Note: the PDK is modified. The flow below ran on IHP SG13G2 with a modified .lib file, in which the cells' delays, pin capacitances and power were randomly rescaled. The results are therefore not those of the original IHP SG13G2. The other PDK files (.lef, .gds, wire RC) are unchanged.

File: config.mk
export PLATFORM = ihp-sg13g2
export DESIGN_NAME = program_counter
export DESIGN_NICKNAME = d
export VERILOG_FILES = /design/src/rtl/cpu_fetch_pkg.sv /design/src/rtl/pc_next.sv /design/src/rtl/program_counter.sv
export SDC_FILE = /design/constraint.sdc
export NUM_CORES = 1
export LEC_CHECK = 0
export ABC_CLOCK_PERIOD_IN_PS = 1200
export BUFFER_PORTS_ARGS = -buffer_cell sg13g2_buf_2
export CAP_MARGIN = 20
export CELL_PAD_IN_SITES_DETAIL_PLACEMENT = 0
export CELL_PAD_IN_SITES_GLOBAL_PLACEMENT = 2
export CORE_AREA = 22 22 85 88
export DETAILED_ROUTE_END_ITERATION = 10
export DIE_AREA = 0 0 107 110
export GPL_ROUTABILITY_DRIVEN = 0
export LIB_FILES = /design/modified/sg13g2_stdcell_typ_1p20V_25C.lib
export PLACE_DENSITY_LB_ADDON = 0.1
export SLEW_MARGIN = 10
export SYNTH_ARGS = -nofsm -noshare
export SYNTH_HDL_FRONTEND = slang
export SYNTH_HIERARCHICAL = 1
export SYNTH_SLANG_ARGS = --single-unit
File: constraint.sdc
create_clock -name Clock -period 1.2 [get_ports Clock]
set_input_delay 0.12 -clock Clock [delete_from_list [all_inputs] [get_ports Clock]]
set_output_delay 0.12 -clock Clock [all_outputs]
set_load 0.01 [all_outputs]
File: src/rtl/cpu_fetch_pkg.sv
// Shared types and constants for the fetch sequencer.
// HALT_OPCODE is the all-ones word; callers slice it to their instruction width.
package cpu_fetch_pkg;

  localparam int unsigned DEFAULT_ADDR_WIDTH  = 32'd2;
  localparam int unsigned DEFAULT_INSTR_WIDTH = 32'd2;

  localparam logic [63:0] HALT_OPCODE = {64{1'b1}};

  typedef enum logic [1:0] {
    ST_IDLE = 2'd0,
    ST_RUN  = 2'd1,
    ST_HALT = 2'd2
  } fetch_state_e;

endpackage

File: src/rtl/pc_next.sv
// Combinational next-PC select: jump target or PC+1 (modulo 2^ADDR_WIDTH).
// wrap_o flags an increment from all-ones to zero; a jump never reports a wrap.
module pc_next
  import cpu_fetch_pkg::*;
#(
  parameter int unsigned ADDR_WIDTH = DEFAULT_ADDR_WIDTH
) (
  input  logic [ADDR_WIDTH-1:0] pc_i,
  input  logic                  jump_en_i,
  input  logic [ADDR_WIDTH-1:0] jump_target_i,
  output logic [ADDR_WIDTH-1:0] pc_next_o,
  output logic                  wrap_o
);

  // Select jump or increment and flag increment wrap
  always_comb begin
    pc_next_o = pc_i + ADDR_WIDTH'(1);
    wrap_o    = 1'b0;
    if (jump_en_i) begin
      pc_next_o = jump_target_i;
      wrap_o    = 1'b0;
    end else begin
      wrap_o    = &pc_i;
    end
  end

endmodule

File: src/rtl/program_counter.sv
// Fetch sequencer: owns the PC, captures memory data into a one-entry output register.
// Optional build macro PC_HALT_DECODE_EN enables halt-opcode decode (RUN -> HALT).
module program_counter
  import cpu_fetch_pkg::*;
#(
  parameter int unsigned ADDR_WIDTH  = DEFAULT_ADDR_WIDTH,
  parameter int unsigned INSTR_WIDTH = DEFAULT_INSTR_WIDTH
) (
  input  logic                   Clock,
  input  logic                   Reset,
  input  logic                   Start,
  input  logic                   Stall,
  input  logic                   JumpEnable,
  input  logic [ADDR_WIDTH-1:0]  JumpTarget,
  input  logic [INSTR_WIDTH-1:0] Instruction,
  input  logic                   Ready,
  output logic [ADDR_WIDTH-1:0]  InstructionAddress,
  output logic [INSTR_WIDTH-1:0] FetchedInstruction,
  output logic [ADDR_WIDTH-1:0]  FetchedAddress,
  output logic                   Valid,
  output logic                   Halted,
  output logic                   End
);

  fetch_state_e           state_q, state_d;
  logic [ADDR_WIDTH-1:0]  pc_q, pc_d;
  logic [ADDR_WIDTH-1:0]  fa_q, fa_d;
  logic [INSTR_WIDTH-1:0] fi_q, fi_d;
  logic                   valid_q, valid_d;
  logic                   end_q, end_d;
  logic [ADDR_WIDTH-1:0]  pc_next_s;
  logic                   wrap_s;
  logic                   advance_s;
  logic                   term_s;

  pc_next #(.ADDR_WIDTH(ADDR_WIDTH)) u_pc_next (
    .pc_i          (pc_q),
    .jump_en_i     (JumpEnable),
    .jump_target_i (JumpTarget),
    .pc_next_o     (pc_next_s),
    .wrap_o        (wrap_s)
  );

  assign advance_s = !Stall && (state_q == ST_RUN) && (!valid_q || Ready);

`ifdef PC_HALT_DECODE_EN
  logic unused_wrap_s;
  assign unused_wrap_s = wrap_s;
  assign term_s        = (Instruction == HALT_OPCODE[INSTR_WIDTH-1:0]);
  assign Halted        = (state_q == ST_HALT);
`else
  assign term_s        = wrap_s;
  assign Halted        = 1'b0;
`endif

  // Next-state, PC and output-register update; Stall holds everything
  always_comb begin
    state_d = state_q;
    pc_d    = pc_q;
    fi_d    = fi_q;
    fa_d    = fa_q;
    valid_d = valid_q;
    end_d   = 1'b0;
    if (!Stall) begin
      case (state_q)
        ST_IDLE: begin
          if (Start) begin
            state_d = ST_RUN;
            pc_d    = '0;
          end else begin
            state_d = ST_IDLE;
          end
        end
        ST_RUN: begin
          if (advance_s) begin
            fi_d    = Instruction;
            fa_d    = pc_q;
            valid_d = 1'b1;
            pc_d    = pc_next_s;
            end_d   = term_s;
`ifdef PC_HALT_DECODE_EN
            if (term_s) begin
              state_d = ST_HALT;
            end else begin
              state_d = ST_RUN;
            end
`endif
          end else if (valid_q && Ready) begin
            valid_d = 1'b0;
          end else begin
            valid_d = valid_q;
          end
        end
        ST_HALT: begin
          // Restart drops any word still waiting for the decoder
          if (Start) begin
            state_d = ST_RUN;
            pc_d    = '0;
            valid_d = 1'b0;
          end else if (Ready) begin
            valid_d = 1'b0;
          end else begin
            valid_d = valid_q;
          end
        end
        default: begin
          state_d = ST_IDLE;
        end
      endcase
    end else begin
      end_d = 1'b0;
    end
  end

  // State and output registers with synchronous reset
  always_ff @(posedge Clock) begin
    if (Reset) begin
      state_q <= ST_IDLE;
      pc_q    <= '0;
      fi_q    <= '0;
      fa_q    <= '0;
      valid_q <= 1'b0;
      end_q   <= 1'b0;
    end else begin
      state_q <= state_d;
      pc_q    <= pc_d;
      fi_q    <= fi_d;
      fa_q    <= fa_d;
      valid_q <= valid_d;
      end_q   <= end_d;
    end
  end

  assign InstructionAddress = pc_q;
  assign FetchedInstruction = fi_q;
  assign FetchedAddress     = fa_q;
  assign Valid              = valid_q;
  assign End                = end_q;

endmodule

File: ihp-sg13g2_excerpts/config.mk
# Excerpt of ihp-sg13g2/config.mk
# A value set with ?= is a default, which the design's own settings replace.
export DONT_USE_CELLS += \
sg13g2_lgcp_1 \
sg13g2_sighold \
sg13g2_slgcp_1 \
sg13g2_dfrbp_2
export IO_PLACER_V ?= Metal2
export IO_PLACER_H ?= Metal3
export MIN_ROUTING_LAYER    ?= Metal2
export MAX_ROUTING_LAYER    ?= Metal5
File: ihp-sg13g2_excerpts/tech.lef
# Excerpt of ihp-sg13g2/lef/sg13g2_tech.lef
LAYER Metal1
  TYPE ROUTING ;
  DIRECTION HORIZONTAL ;
  PITCH 0.42 ;
  WIDTH 0.16 ;
END Metal1
LAYER Metal2
  TYPE ROUTING ;
  DIRECTION VERTICAL ;
  PITCH 0.48 ;
  WIDTH 0.20 ;
END Metal2
LAYER Metal3
  TYPE ROUTING ;
  DIRECTION HORIZONTAL ;
  PITCH 0.42 ;
  WIDTH 0.20 ;
END Metal3
LAYER Metal4
  TYPE ROUTING ;
  DIRECTION VERTICAL ;
  PITCH 0.48 ;
  WIDTH 0.20 ;
END Metal4
LAYER Metal5
  TYPE ROUTING ;
  DIRECTION HORIZONTAL ;
  PITCH 0.42 ;
  WIDTH 0.20 ;
END Metal5
# Excerpt of ihp-sg13g2/lef/sg13g2_stdcell.lef
SITE CoreSite
  CLASS CORE ;
  SIZE 0.48 BY 3.78 ;
END CoreSite
File: ihp-sg13g2_excerpts/setRC.tcl
# Excerpt of ihp-sg13g2/setRC.tcl
# kohm/um and pF/um, for estimates until the routed wires are extracted.
set_layer_rc -layer Metal2 -resistance 2.53519E-03 -capacitance 1.69121E-04
set_layer_rc -layer Metal3 -resistance 1.54329E-03 -capacitance 1.82832E-04
set_layer_rc -layer Metal4 -resistance 6.31424E-04 -capacitance 1.66454E-04
set_layer_rc -layer Metal5 -resistance 6.84051E-04 -capacitance 8.57431E-05
set_wire_rc -signal -resistance 2.07259E-03 -capacitance 1.73072E-04
set_wire_rc -clock -resistance 2.48603E-03 -capacitance 1.44812E-04
File: ihp-sg13g2_excerpts/modified/cells.lib
/* modified .lib (not the original values) */
/* An excerpt, not the whole library; the values are the modified ones that the flow read. Cells:
   for some kinds of gate, the type with the most total area after synthesis (run 1). Some cells of
   the worst setup path after layout (run 1) are included. Delay tables are given for some arcs of
   that path, cut to the rows and columns near its slews and loads. Further tables are examples,
   with their first few index points only. Other cells, attributes and tables are omitted. */
/* /design/modified/sg13g2_stdcell_typ_1p20V_25C.lib (modified) */
library (sg13g2_stdcell_typ_1p20V_25C) {
  delay_model : table_lookup;
  capacitive_load_unit (1,pf);
  leakage_power_unit : "1pW";
  time_unit : "1ns";
  voltage_unit : "1V";
  input_threshold_pct_fall : 50;
  input_threshold_pct_rise : 50;
  nom_voltage : 1.2;
  output_threshold_pct_fall : 50;
  output_threshold_pct_rise : 50;
  slew_lower_threshold_pct_fall : 20;
  slew_lower_threshold_pct_rise : 20;
  slew_upper_threshold_pct_fall : 80;
  slew_upper_threshold_pct_rise : 80;
  power_lut_template (POWER_7x7ds1) {
    variable_1 : input_transition_time;
    variable_2 : total_output_net_capacitance;
  }
  lu_table_template (TIMING_DELAY_7x7ds1) {
    variable_1 : input_net_transition;
    variable_2 : total_output_net_capacitance;
  }
  power_lut_template (passive_POWER_7x1ds1) {
    variable_1 : input_transition_time;
  }
  cell (sg13g2_a21oi_1) {
    area : 9.072;
    cell_leakage_power : 99.595;
    pin (Y) {
      direction : "output";
      function : "!((A1*A2)+B1)";
      timing () {
        related_pin : "A1";
        timing_sense : negative_unate;
        timing_type : combinational;
        cell_rise (TIMING_DELAY_7x7ds1) {
          index_1 ("0.0186, 0.0966");
          index_2 ("0.001, 0.0234");
          values ( \
            "0.0290843, 0.110796", \
            "0.0450416, 0.13092" \
          );
        }
      }
    }
    pin (A1) {
      direction : "input";
      capacitance : 0.0029235;
      rise_capacitance : 0.00289634;
      fall_capacitance : 0.00295066;
    }
    pin (A2) {
      direction : "input";
      capacitance : 0.00295801;
      rise_capacitance : 0.00300295;
      fall_capacitance : 0.00291307;
    }
    pin (B1) {
      direction : "input";
      capacitance : 0.00279194;
      rise_capacitance : 0.00286034;
      fall_capacitance : 0.00272356;
    }
  }
  cell (sg13g2_and4_1) {
    area : 14.5152;
    cell_leakage_power : 75.9545;
    pin (X) {
      direction : "output";
      function : "(A*B*C*D)";
      timing () {
        related_pin : "C";
        timing_sense : positive_unate;
        timing_type : combinational;
        cell_rise (TIMING_DELAY_7x7ds1) {
          index_1 ("0.0966, 0.174");
          index_2 ("0.001, 0.0234");
          values ( \
            "0.139387, 0.210366", \
            "0.157727, 0.229681" \
          );
        }
      }
    }
    pin (A) {
      direction : "input";
      capacitance : 0.00180103;
      rise_capacitance : 0.00179086;
      fall_capacitance : 0.00181119;
    }
    pin (B) {
      direction : "input";
      capacitance : 0.0018968;
      rise_capacitance : 0.001923;
      fall_capacitance : 0.0018706;
    }
    pin (C) {
      direction : "input";
      capacitance : 0.0018933;
      rise_capacitance : 0.00192658;
      fall_capacitance : 0.00186003;
    }
    pin (D) {
      direction : "input";
      capacitance : 0.00189935;
      rise_capacitance : 0.0019398;
      fall_capacitance : 0.0018589;
    }
  }
  cell (sg13g2_buf_1) {
    area : 7.2576;
    pin (X) {
      direction : "output";
      function : "A";
      timing () {
        related_pin : "A";
        timing_sense : positive_unate;
        timing_type : combinational;
        cell_rise (TIMING_DELAY_7x7ds1) {
          index_1 ("0.0186, 0.0966");
          index_2 ("0.0234, 0.039");
          values ( \
            "0.12454, 0.171602", \
            "0.161166, 0.208305" \
          );
        }
      }
    }
    pin (A) {
      direction : "input";
      capacitance : 0.00160701;
      rise_capacitance : 0.00162784;
      fall_capacitance : 0.00158618;
    }
  }
  cell (sg13g2_buf_8) {
    area : 23.5872;
    cell_leakage_power : 457.175;
    pin (X) {
      direction : "output";
      function : "A";
    }
    pin (A) {
      direction : "input";
      capacitance : 0.0060817;
      rise_capacitance : 0.00618328;
      fall_capacitance : 0.00598013;
    }
  }
  cell (sg13g2_dfrbpq_1) {
    area : 48.9888;
    cell_leakage_power : 377.782;
    pin (Q) {
      direction : "output";
      function : "IQ";
      timing () {
        related_pin : "CLK";
        timing_sense : non_unate;
        timing_type : rising_edge;
        cell_rise (TIMING_DELAY_7x7ds1) {
          index_1 ("0.0186, 0.0966, 0.174");
          index_2 ("0.001, 0.0234, 0.039");
          values ( \
            "0.165691, 0.234849, 0.280764", \
            "0.205516, 0.275284, 0.321322", \
            "0.232725, 0.302365, 0.348391" \
          );
        }
      }
    }
    pin (CLK) {
      direction : "input";
      capacitance : 0.00202187;
      rise_capacitance : 0.00216763;
      fall_capacitance : 0.00185181;
      internal_power () {
        rise_power (passive_POWER_7x1ds1) {
          index_1 ("0.0186, 0.0966, 0.174");
          values ( \
            "0.00762229, 0.00735574, 0.00737396" \
          );
        }
      }
    }
    pin (D) {
      direction : "input";
      capacitance : 0.00103632;
      rise_capacitance : 0.00102896;
      fall_capacitance : 0.0010437;
    }
    pin (RESET_B) {
      direction : "input";
      capacitance : 0.00371326;
      rise_capacitance : 0.00372051;
      fall_capacitance : 0.00370722;
    }
    ff (IQ,IQN) {
      clear : "RESET_B'";
      clocked_on : "CLK";
      next_state : "D";
    }
  }
  cell (sg13g2_inv_1) {
    area : 5.4432;
    cell_leakage_power : 53.5527;
    pin (Y) {
      direction : "output";
      function : "!(A)";
      timing () {
        related_pin : "A";
        timing_sense : negative_unate;
        timing_type : combinational;
        cell_rise (TIMING_DELAY_7x7ds1) {
          index_1 ("0.0186, 0.0966, 0.174");
          index_2 ("0.001, 0.0234, 0.039");
          values ( \
            "0.0156292, 0.0645216, 0.0973841", \
            "0.0302734, 0.096808, 0.13098", \
            "0.0375891, 0.122383, 0.16054" \
          );
        }
      }
    }
    pin (A) {
      direction : "input";
      capacitance : 0.00246601;
      rise_capacitance : 0.00251051;
      fall_capacitance : 0.00242151;
    }
  }
  cell (sg13g2_nand2b_1) {
    area : 9.072;
    cell_leakage_power : 61.7366;
    pin (Y) {
      direction : "output";
      function : "!(!A_N*B)";
      timing () {
        related_pin : "A_N";
        timing_sense : positive_unate;
        timing_type : combinational;
        cell_rise (TIMING_DELAY_7x7ds1) {
          index_1 ("0.0186, 0.0966");
          index_2 ("0.001, 0.0234");
          values ( \
            "0.0328166, 0.0740647", \
            "0.0538279, 0.0954356" \
          );
        }
      }
      internal_power () {
        related_pin : "B";
        rise_power (POWER_7x7ds1) {
          index_1 ("0.0186, 0.0966, 0.174");
          index_2 ("0.001, 0.0234");
          values ( \
            "0.00171115, 0.00183939", \
            "0.00158998, 0.00172891", \
            "0.00169919, 0.00167838" \
          );
        }
      }
    }
    pin (A_N) {
      direction : "input";
      capacitance : 0.00165921;
      rise_capacitance : 0.00168135;
      fall_capacitance : 0.00163707;
    }
    pin (B) {
      direction : "input";
      capacitance : 0.00223877;
      rise_capacitance : 0.00232635;
      fall_capacitance : 0.00215121;
    }
  }
  cell (sg13g2_nor2_1) {
    area : 7.2576;
    cell_leakage_power : 54.7295;
    pin (Y) {
      direction : "output";
      function : "!(A+B)";
    }
    pin (A) {
      direction : "input";
      capacitance : 0.00218929;
      rise_capacitance : 0.00216877;
      fall_capacitance : 0.00220981;
    }
    pin (B) {
      direction : "input";
      capacitance : 0.00210172;
      rise_capacitance : 0.00215479;
      fall_capacitance : 0.00204864;
    }
  }
  cell (sg13g2_nor2b_2) {
    area : 12.7008;
    pin (Y) {
      direction : "output";
      function : "!(A+!B_N)";
      timing () {
        related_pin : "B_N";
        timing_sense : positive_unate;
        timing_type : combinational;
        cell_rise (TIMING_DELAY_7x7ds1) {
          index_1 ("0.0186, 0.0966, 0.174");
          index_2 ("0.001, 0.0468");
          values ( \
            "0.0463488, 0.126249", \
            "0.0687846, 0.148755", \
            "0.0836797, 0.164118" \
          );
        }
      }
    }
    pin (A) {
      direction : "input";
      capacitance : 0.00408359;
      rise_capacitance : 0.00419615;
      fall_capacitance : 0.00397104;
    }
    pin (B_N) {
      direction : "input";
      capacitance : 0.00192994;
      rise_capacitance : 0.00196201;
      fall_capacitance : 0.00189786;
    }
  }
  cell (sg13g2_o21ai_1) {
    area : 9.072;
    cell_leakage_power : 59.5208;
    pin (Y) {
      direction : "output";
      function : "!((A1+A2)*B1)";
      timing () {
        related_pin : "A1";
        timing_sense : negative_unate;
        timing_type : combinational;
        cell_rise (TIMING_DELAY_7x7ds1) {
          index_1 ("0.0186, 0.0966");
          index_2 ("0.001, 0.0234, 0.039");
          values ( \
            "0.0541416, 0.181138, 0.268097", \
            "0.0772321, 0.207386, 0.294574" \
          );
        }
      }
      internal_power () {
        related_pin : "B1";
        rise_power (POWER_7x7ds1) {
          index_1 ("0.0186, 0.0966");
          index_2 ("0.001, 0.0234, 0.039");
          values ( \
            "0.00126008, 0.0016422, 0.00163653", \
            "0.00114597, 0.00146658, 0.00149558" \
          );
        }
      }
    }
    pin (A1) {
      direction : "input";
      capacitance : 0.00313554;
      rise_capacitance : 0.00322169;
      fall_capacitance : 0.0030494;
    }
    pin (A2) {
      direction : "input";
      capacitance : 0.00310676;
      rise_capacitance : 0.00328061;
      fall_capacitance : 0.0029329;
    }
    pin (B1) {
      direction : "input";
      capacitance : 0.00298496;
      rise_capacitance : 0.00306865;
      fall_capacitance : 0.00290127;
    }
  }
  cell (sg13g2_tiehi) {
    area : 7.2576;
    cell_leakage_power : 36.001;
    pin (L_HI) {
      direction : "output";
      function : "1";
    }
  }
  cell (sg13g2_xnor2_1) {
    area : 14.5152;
    cell_leakage_power : 101.279;
    pin (Y) {
      direction : "output";
      function : "!(A^B)";
      timing () {
        related_pin : "A";
        timing_sense : non_unate;
        timing_type : combinational;
        cell_rise (TIMING_DELAY_7x7ds1) {
          index_1 ("0.0186, 0.0966");
          index_2 ("0.001, 0.0234, 0.039");
          values ( \
            "0.0592917, 0.203192, 0.301218", \
            "0.0893122, 0.238255, 0.336678" \
          );
        }
      }
    }
    pin (A) {
      direction : "input";
      capacitance : 0.00421634;
      rise_capacitance : 0.00424124;
      fall_capacitance : 0.00419145;
    }
    pin (B) {
      direction : "input";
      capacitance : 0.00381623;
      rise_capacitance : 0.00383221;
      fall_capacitance : 0.00380026;
    }
  }
}
(results with the modified .lib)
# --- The excerpt's cells in the synthesized netlist (run 1) ---
synth_cells_by_type:
  columns: ["cell", "n", "total_area_um2"]
  rows:
  - ["dfrbpq_1", 9, 440.9]
  - ["nand2b_1", 6, 54.4]
  - ["o21ai_1", 6, 54.4]
  - ["buf_8", 2, 47.2]
  - ["a21oi_1", 5, 45.4]
  - ["nor2_1", 3, 21.8]
  - ["inv_1", 3, 16.3]
  - ["and4_1", 1, 14.5]
  - ["xnor2_1", 1, 14.5]
  - ["nor2b_2", 1, 12.7]
  - ["buf_1", 1, 7.3]
  - ["tiehi", 1, 7.3]
  - ["other types (7)", 15, 143.3]
  - ["all cells", 54, 880.0]

# --- Slew, load and delay along the final worst setup path (run 1) ---
# With extracted wires. A load is pins plus wire; the timer also models wire resistance, so a delay can differ from the table's value at that load.
layout_launch:
  path_type: "register to register"
  launch_clock_arrival_ns: 0.1630
layout_path_arcs:
  columns: ["cell", "arc", "edges", "input_wire_delay_ns", "in_slew_ns", "load_pF", "arc_delay_ns", "out_arrival_ns"]
  rows:
  - ["dfrbpq_1", "CLK -> Q", "rise -> rise", 0.0000, 0.0596, 0.0113, 0.2186, 0.3817]
  - ["nor2b_2", "B_N -> Y", "rise -> rise", 0.0001, 0.0585, 0.0098, 0.0732, 0.4549]
  - ["buf_1", "A -> X", "rise -> rise", 0.0001, 0.0341, 0.0254, 0.1376, 0.5926]
  - ["and4_1", "C -> X", "rise -> rise", 0.0003, 0.1182, 0.0024, 0.1489, 0.7418]
layout_path_end:
  arrival_time_ns: 0.7418
  required_ns: 1.2382
  path_slack_ns: 0.4964

(results with the modified .lib)
==> impl_metrics.tcl, run 1 <==
set metrics [dict create \
    hp-class "primary input to flip-flop" \
    crit_buf_inv 1 \
    clk_latency_ns 0.16 \
    drv_fanout 0 \
    cap_viol_max_count 0 \
    layout_min_cycle_time_ns 0.704 \
    syn2layout_area_growth_pct 23.5 \
    design.core.area_mm2 0.00404 \
    io_buffers 17 \
    finalHoldViolCount 0 \
    fp.dieH_um 110 \
    syn_area_per_cell_um2 16.3 \
    post_dp_cell_area_mm2 0.00105 \
    worstMarginPinSlew_ns 0.165 \
    final_nets 93 \
    wl_metal4_um 0 \
    first_pass_iters 3 \
    setup_viol 0 \
    drc 0 \
    cts_root_buf "buf_2" \
    taps 0 \
    path_class "flip-flop to flip-flop" \
    diodes 0 \
    report.final.slew_viol_count 0 \
    die_w_um 107 \
    synth_area_um2 880 \
    critPathLaunchType "flip-flop" \
    postCtsResizedCells 0 \
    wl_um 1840 \
    clk_pin_slew_ns 0.06 \
    syn_inst 54 \
    finish.utilization 0.269 \
    cp_cell_sequence "nor2b_2 -> buf_1 -> and4_1" \
    yosysSeqAreaShare 0.501 \
    ir_drop_uv 1450 \
    rows 17 \
    dp_hpwl_um 1500 \
    end_kind "flip-flop" \
    yosys_warnings 4 \
    required_ns 1.24 \
    regArea_um2 441 \
    skew_ns 0.00636 \
    synth.distinct_cells 19 \
    wire_per_inst_um 22.5 \
    drive_above_1_share 0.268 \
    grt_pass1_wl_um 2860 \
    grt_overflow 0 \
    viasPerCell 4.87 \
    grt_antenna_before_repair 0 \
    vias 399 \
    pre_cts_ws_ns 0.516 \
    drt_iter0_drc 18 \
    num_io_pins 19 \
    grt_pass1_vias 456 \
    design.die.area_mm2 0.0118 \
    path_delay_family "flip-flops" \
    relSlewSlack 0.934 \
    tns_ns 0 \
    cpPeakStageDelay_ns 0.22 \
    multi_input_area_um2 345 \
    whs_ns 0.0568 \
    cts_sinks 9 \
    setup_ws_ns 0.496 \
    dr_wl_metal3_um 811 \
    grt_max_degree 9 \
    leakagePower_nw 115 \
    final_area_mm2 0.00109 \
    fillCellCount 296 \
    initial_core_util 0.218 \
    hold_buffers 0 \
    cts_buffers 3 \
    htree_levels 1 \
    cts_tree "done" \
    synth_top_cell_by_area "dfrbpq_1" \
    globalRouteTotalUtil 0.0240 \
    ys_top_cells_by_area "dfrbpq_1 50%, nand2b_1 6.2%, o21ai_1 6.2%" \
    cts.path.max_buffers 2 \
    final_antenna_net_count 0 \
    cellPowerDensity_mw_per_mm2 422 \
    crit_slowest_cell "dfrbpq_1" \
    postCtsSetupBuffers 0 \
    finalCritPeriodShare 0.586 \
    synth_top_area_frac 0.501 \
    status "finished clean" \
    rsz0062_at_grt "no" \
    crit_fanout 7 \
    fmax_mhz 1420 \
    ys_ff_latch 9 \
    crit_arrival_ns 0.74 \
    wl_metal2_um 1030 \
]
through the flow:
step,total power [mW],std cells
2_1_floorplan,0.320,62
3_3_place_gp,0.337,78
3_5_place_dp,0.336,78
4_1_cts,0.466,82
5_1_grt,0.482,82
6_report,0.458,82
per-layer routing:
metal | up-vias | share of wire | global-route usage
Metal5 | - | 0 | 0
Metal2 | 164 | 0.56 | 0.0572
Metal3 | 0 | 0.44 | 0.0404
Metal4 | 0 | 0 | 0
Metal1 | 235 | - | -
worst paths after layout:
path,startpoint,end,slack [ns],cells past startpoint
hold / removal,Reset,state_q[0],0.06,2
setup / recovery,state_q[0],End,0.50,3
hold reg to reg,Valid,Valid,0.29,2
setup reg to reg,state_q[0],End,0.50,3
layout by cell type, fill, tap and decap left out:
cell type	instances
nand2_1	3
xnor2_1	1
tielo	1
nand4_1	2
nor2b_2	1
a21oi_1	5
inv_1	3
and4_1	1
dfrbpq_1	9
buf_1	3
o21ai_1	6
buf_2	21
a221oi_1	2
nor2b_1	2
tiehi	9
nor2_1	3
nand2b_1	6
nand3_1	4
worst reg2reg max path, delay by kind of cell, from the launching register on:
family,cells,stage delay [ns]
simple gates,2,0.22
flops,1,0.22
buf+inv,1,0.14
cells in the mapped netlist, drive strengths merged:
library cell  number
nor2               3
dfrbpq             9
nand2              3
nand2b             6
and4               1
nand3              4
tiehi              1
nor2b              3
a221oi             2
xnor2              1
o21ai              6
buf                4
tielo              1
a21oi              5
inv                3
nand4              2
power breakdown:
group	internal [mW]	switching (mW)
Combinational	0.0205	0.0216
Clock	0.0692	0.0580
Sequential	0.285	0.00369
state kept, by name (all words and copies together) (netlist names):
signal	count
End	1
FetchedAddress	2
FetchedInstruction	2
InstructionAddress	2
Valid	1
state_q	1
area by class of cell:
type | count | area share
clock buffer | 4 | 0.0334
multi-input combinational | 36 | 0.317
inverter | 3 | 0.0150
timing repair buffer | 20 | 0.162
sequential | 9 | 0.406
tie | 10 | 0.0668
kinds of logic after synthesis:
| kind of cell | count (synthesis) | synth area share |
|---|---|---|
| buffers and inverters | 7 | 0.0907 |
| flip-flops | 9 | 0.501 |
| AND/OR/NAND/NOR | 22 | 0.229 |
| XOR/XNOR | 1 | 0.0165 |
| other | 2 | 0.0165 |
| AO/OA/AOI/OAI | 13 | 0.146 |
No activity file was read; power rests on OpenSTA's default activity.
==> inputs of run 2 (changes only) <==
--- a/config.mk
+++ b/config.mk
@@ -5,7 +5,7 @@
 export SDC_FILE = /design/constraint.sdc
 export NUM_CORES = 1
 export LEC_CHECK = 0
-export ABC_CLOCK_PERIOD_IN_PS = 1200
+export ABC_CLOCK_PERIOD_IN_PS = 800
 export BUFFER_PORTS_ARGS = -buffer_cell sg13g2_buf_2
 export CAP_MARGIN = 20
 export CELL_PAD_IN_SITES_DETAIL_PLACEMENT = 0
==> constraint.sdc (replaced) <==
create_clock -name Clock -period 0.8 [get_ports Clock]
set_input_delay 0.08 -clock Clock [delete_from_list [all_inputs] [get_ports Clock]]
set_output_delay 0.08 -clock Clock [all_outputs]
set_load 0.01 [all_outputs]
(results with the modified .lib)
==> run 2 against run 1 <==
First-iteration DRC count decreased by 22%. Global-route usage decreased by 0.11 points. Final cell count unchanged. Via count decreased by 1.0%. Non-clock buffer count unchanged. Core utilization unchanged. Sequential share of layout area unchanged. Power increased by 50%. Maximum frequency increased by 8.7%. Clock-buffer cell count unchanged. Largest cell class unchanged.
==> impl_metrics.tcl, run 2 (synthesis results as in run 1) <==
set metrics [dict create \
    syn2layout_area_growth_pct 23.5 \
    grt_max_degree 9 \
    fillCellCount 292 \
    drv_fanout 0 \
    tns_ns 0 \
    final_common_cell "buf_2" \
    critPathLaunchType "flip-flop" \
    wl_um 1820 \
    worstHoldPathCells 3 \
    hp-start "Instruction[1]" \
    drc 0 \
    relSlewSlack 0.954 \
    path_delay_family "flip-flops" \
    vias 395 \
    regToRegSetupSlack_ns 0.15 \
    hp-class "primary input to flip-flop" \
    postCtsResizedCells 0 \
    wire_per_inst_um 22.2 \
    finalCritPeriodShare 0.809 \
    taps 0 \
    finalHoldViolCount 0 \
    end_kind "flip-flop" \
    clk_latency_ns 0.16 \
    design.die.area_mm2 0.0118 \
    setup_ws_ns 0.153 \
    ir_drop_uv 3060 \
    htree_levels 1 \
    path_class "flip-flop to flip-flop" \
    fp.dieH_um 110 \
    final_area_mm2 0.00109 \
    r2r-end "InstructionAddress[1]" \
    p_sw_mw 0.123 \
    drive_above_1_share 0.268 \
    status "finished clean" \
    worst_hold_path.endpoint "FetchedInstruction[1]" \
    grt_antenna_before_repair 0 \
    grt_pass1_wl_um 2660 \
    crit_arrival_ns 0.70 \
    worstMarginPinSlew_ns 0.115 \
    power.share.combinational 0.092 \
    cellPowerDensity_mw_per_mm2 631 \
    cp_cell_sequence "xnor2_1 -> o21ai_1 -> nand4_1 -> nand2b_1" \
    final_nets 93 \
    ff2ff_path_depth 4 \
    switching_share 0.180 \
    power_mw 0.685 \
    dp_hpwl_um 1480 \
    cts_tree "done" \
    rr_startpoint "InstructionAddress[0]" \
    fmax_mhz 1540 \
    mostFrequentLayoutCells "21 x buf_2, 9 x dfrbpq_1, 9 x tiehi" \
    grt_overflow 0 \
    final_antenna_net_count 0 \
    skew_ns 0.00556 \
    setup_viol 0 \
    cts_buffers 3 \
    layout_min_cycle_time_ns 0.647 \
    finish.utilization 0.269 \
    power_frac_seq 0.632 \
    drt_iter0_drc 14 \
    crit_slowest_cell "dfrbpq_1" \
    die_w_um 107 \
    post_dp_cell_area_mm2 0.00105 \
    rsz0062_at_grt "no" \
    leakagePower_nw 115 \
    postCtsSetupBuffers 0 \
    io_buffers 17 \
    intPower_mw 0.562 \
    dp_cells 78 \
    required_ns 0.85 \
    fin_cells 82 \
    report.final.slew_viol_count 0 \
    rows 17 \
    hold_buffers 0 \
    crit_fanout 6 \
    cts_root_buf "buf_2" \
    pre_cts_ws_ns 0.171 \
    cp-startpoint "InstructionAddress[0]" \
    whs_ns 0.0522 \
    cap_viol_max_count 0 \
    clk_pin_slew_ns 0.06 \
    initial_core_util 0.218 \
    cpPeakStageDelay_ns 0.24 \
    cts.path.max_buffers 2 \
    diodes 0 \
    cts_sinks 9 \
    globalRouteTotalUtil 0.0229 \
    grt_pass1_vias 390 \
    num_io_pins 19 \
    viasPerCell 4.82 \
    design.core.area_mm2 0.00404 \
    first_pass_iters 2 \
    clockPowerShare 0.276 \
    crit_buf_inv 0 \
]
[run 2: cell counts in the layout (fill, tap and decap cells not counted)]
No cell type changed its count.
[run 2: metal layers]
metal,wire (um),global-route usage,up-vias
Metal5,0,0,-
Metal2,952,0.0527,158
Metal1,-,-,237
Metal4,0,0,0
Metal3,865,0.0401,0
[run 2: power groups by stage]
stage	logic (mW)	registers, mW	clock network [mW]
floorplan	0.0390	0.441	0
global placement	0.0653	0.440	0
detailed placement	0.0642	0.440	0
CTS	0.0644	0.433	0.201
global route	0.0721	0.433	0.212
finish	0.0628	0.433	0.189
[run 2: area by class of cell]
class                   count  area (um^2)  share of cell area
flip-flops and latches      9          441               0.406
clock buffers               4         36.3              0.0334
tie cells                  10         72.6              0.0668
repair buffers             20          176               0.162
inverters                   3         16.3              0.0150
multi-input cells          36          345               0.317
[run 2: worst max path at each step]
stage	endpoint	slack (ns)	cells past startpoint
2_1_floorplan	InstructionAddress[1]	0.20	4
3_3_place_gp	InstructionAddress[1]	0.15	4
3_5_place_dp	InstructionAddress[1]	0.17	4
4_1_cts	InstructionAddress[1]	0.14	4
5_1_grt	InstructionAddress[1]	0.08	4
6_report	InstructionAddress[1]	0.15	4
[run 2: worst register-to-register path: cells and delay by family (launching register included)]
kind / cells / stage delay (ns)
compound gates: 1 / 0.07
simple gates: 2 / 0.10
flops: 1 / 0.24
xor+xnor: 1 / 0.12
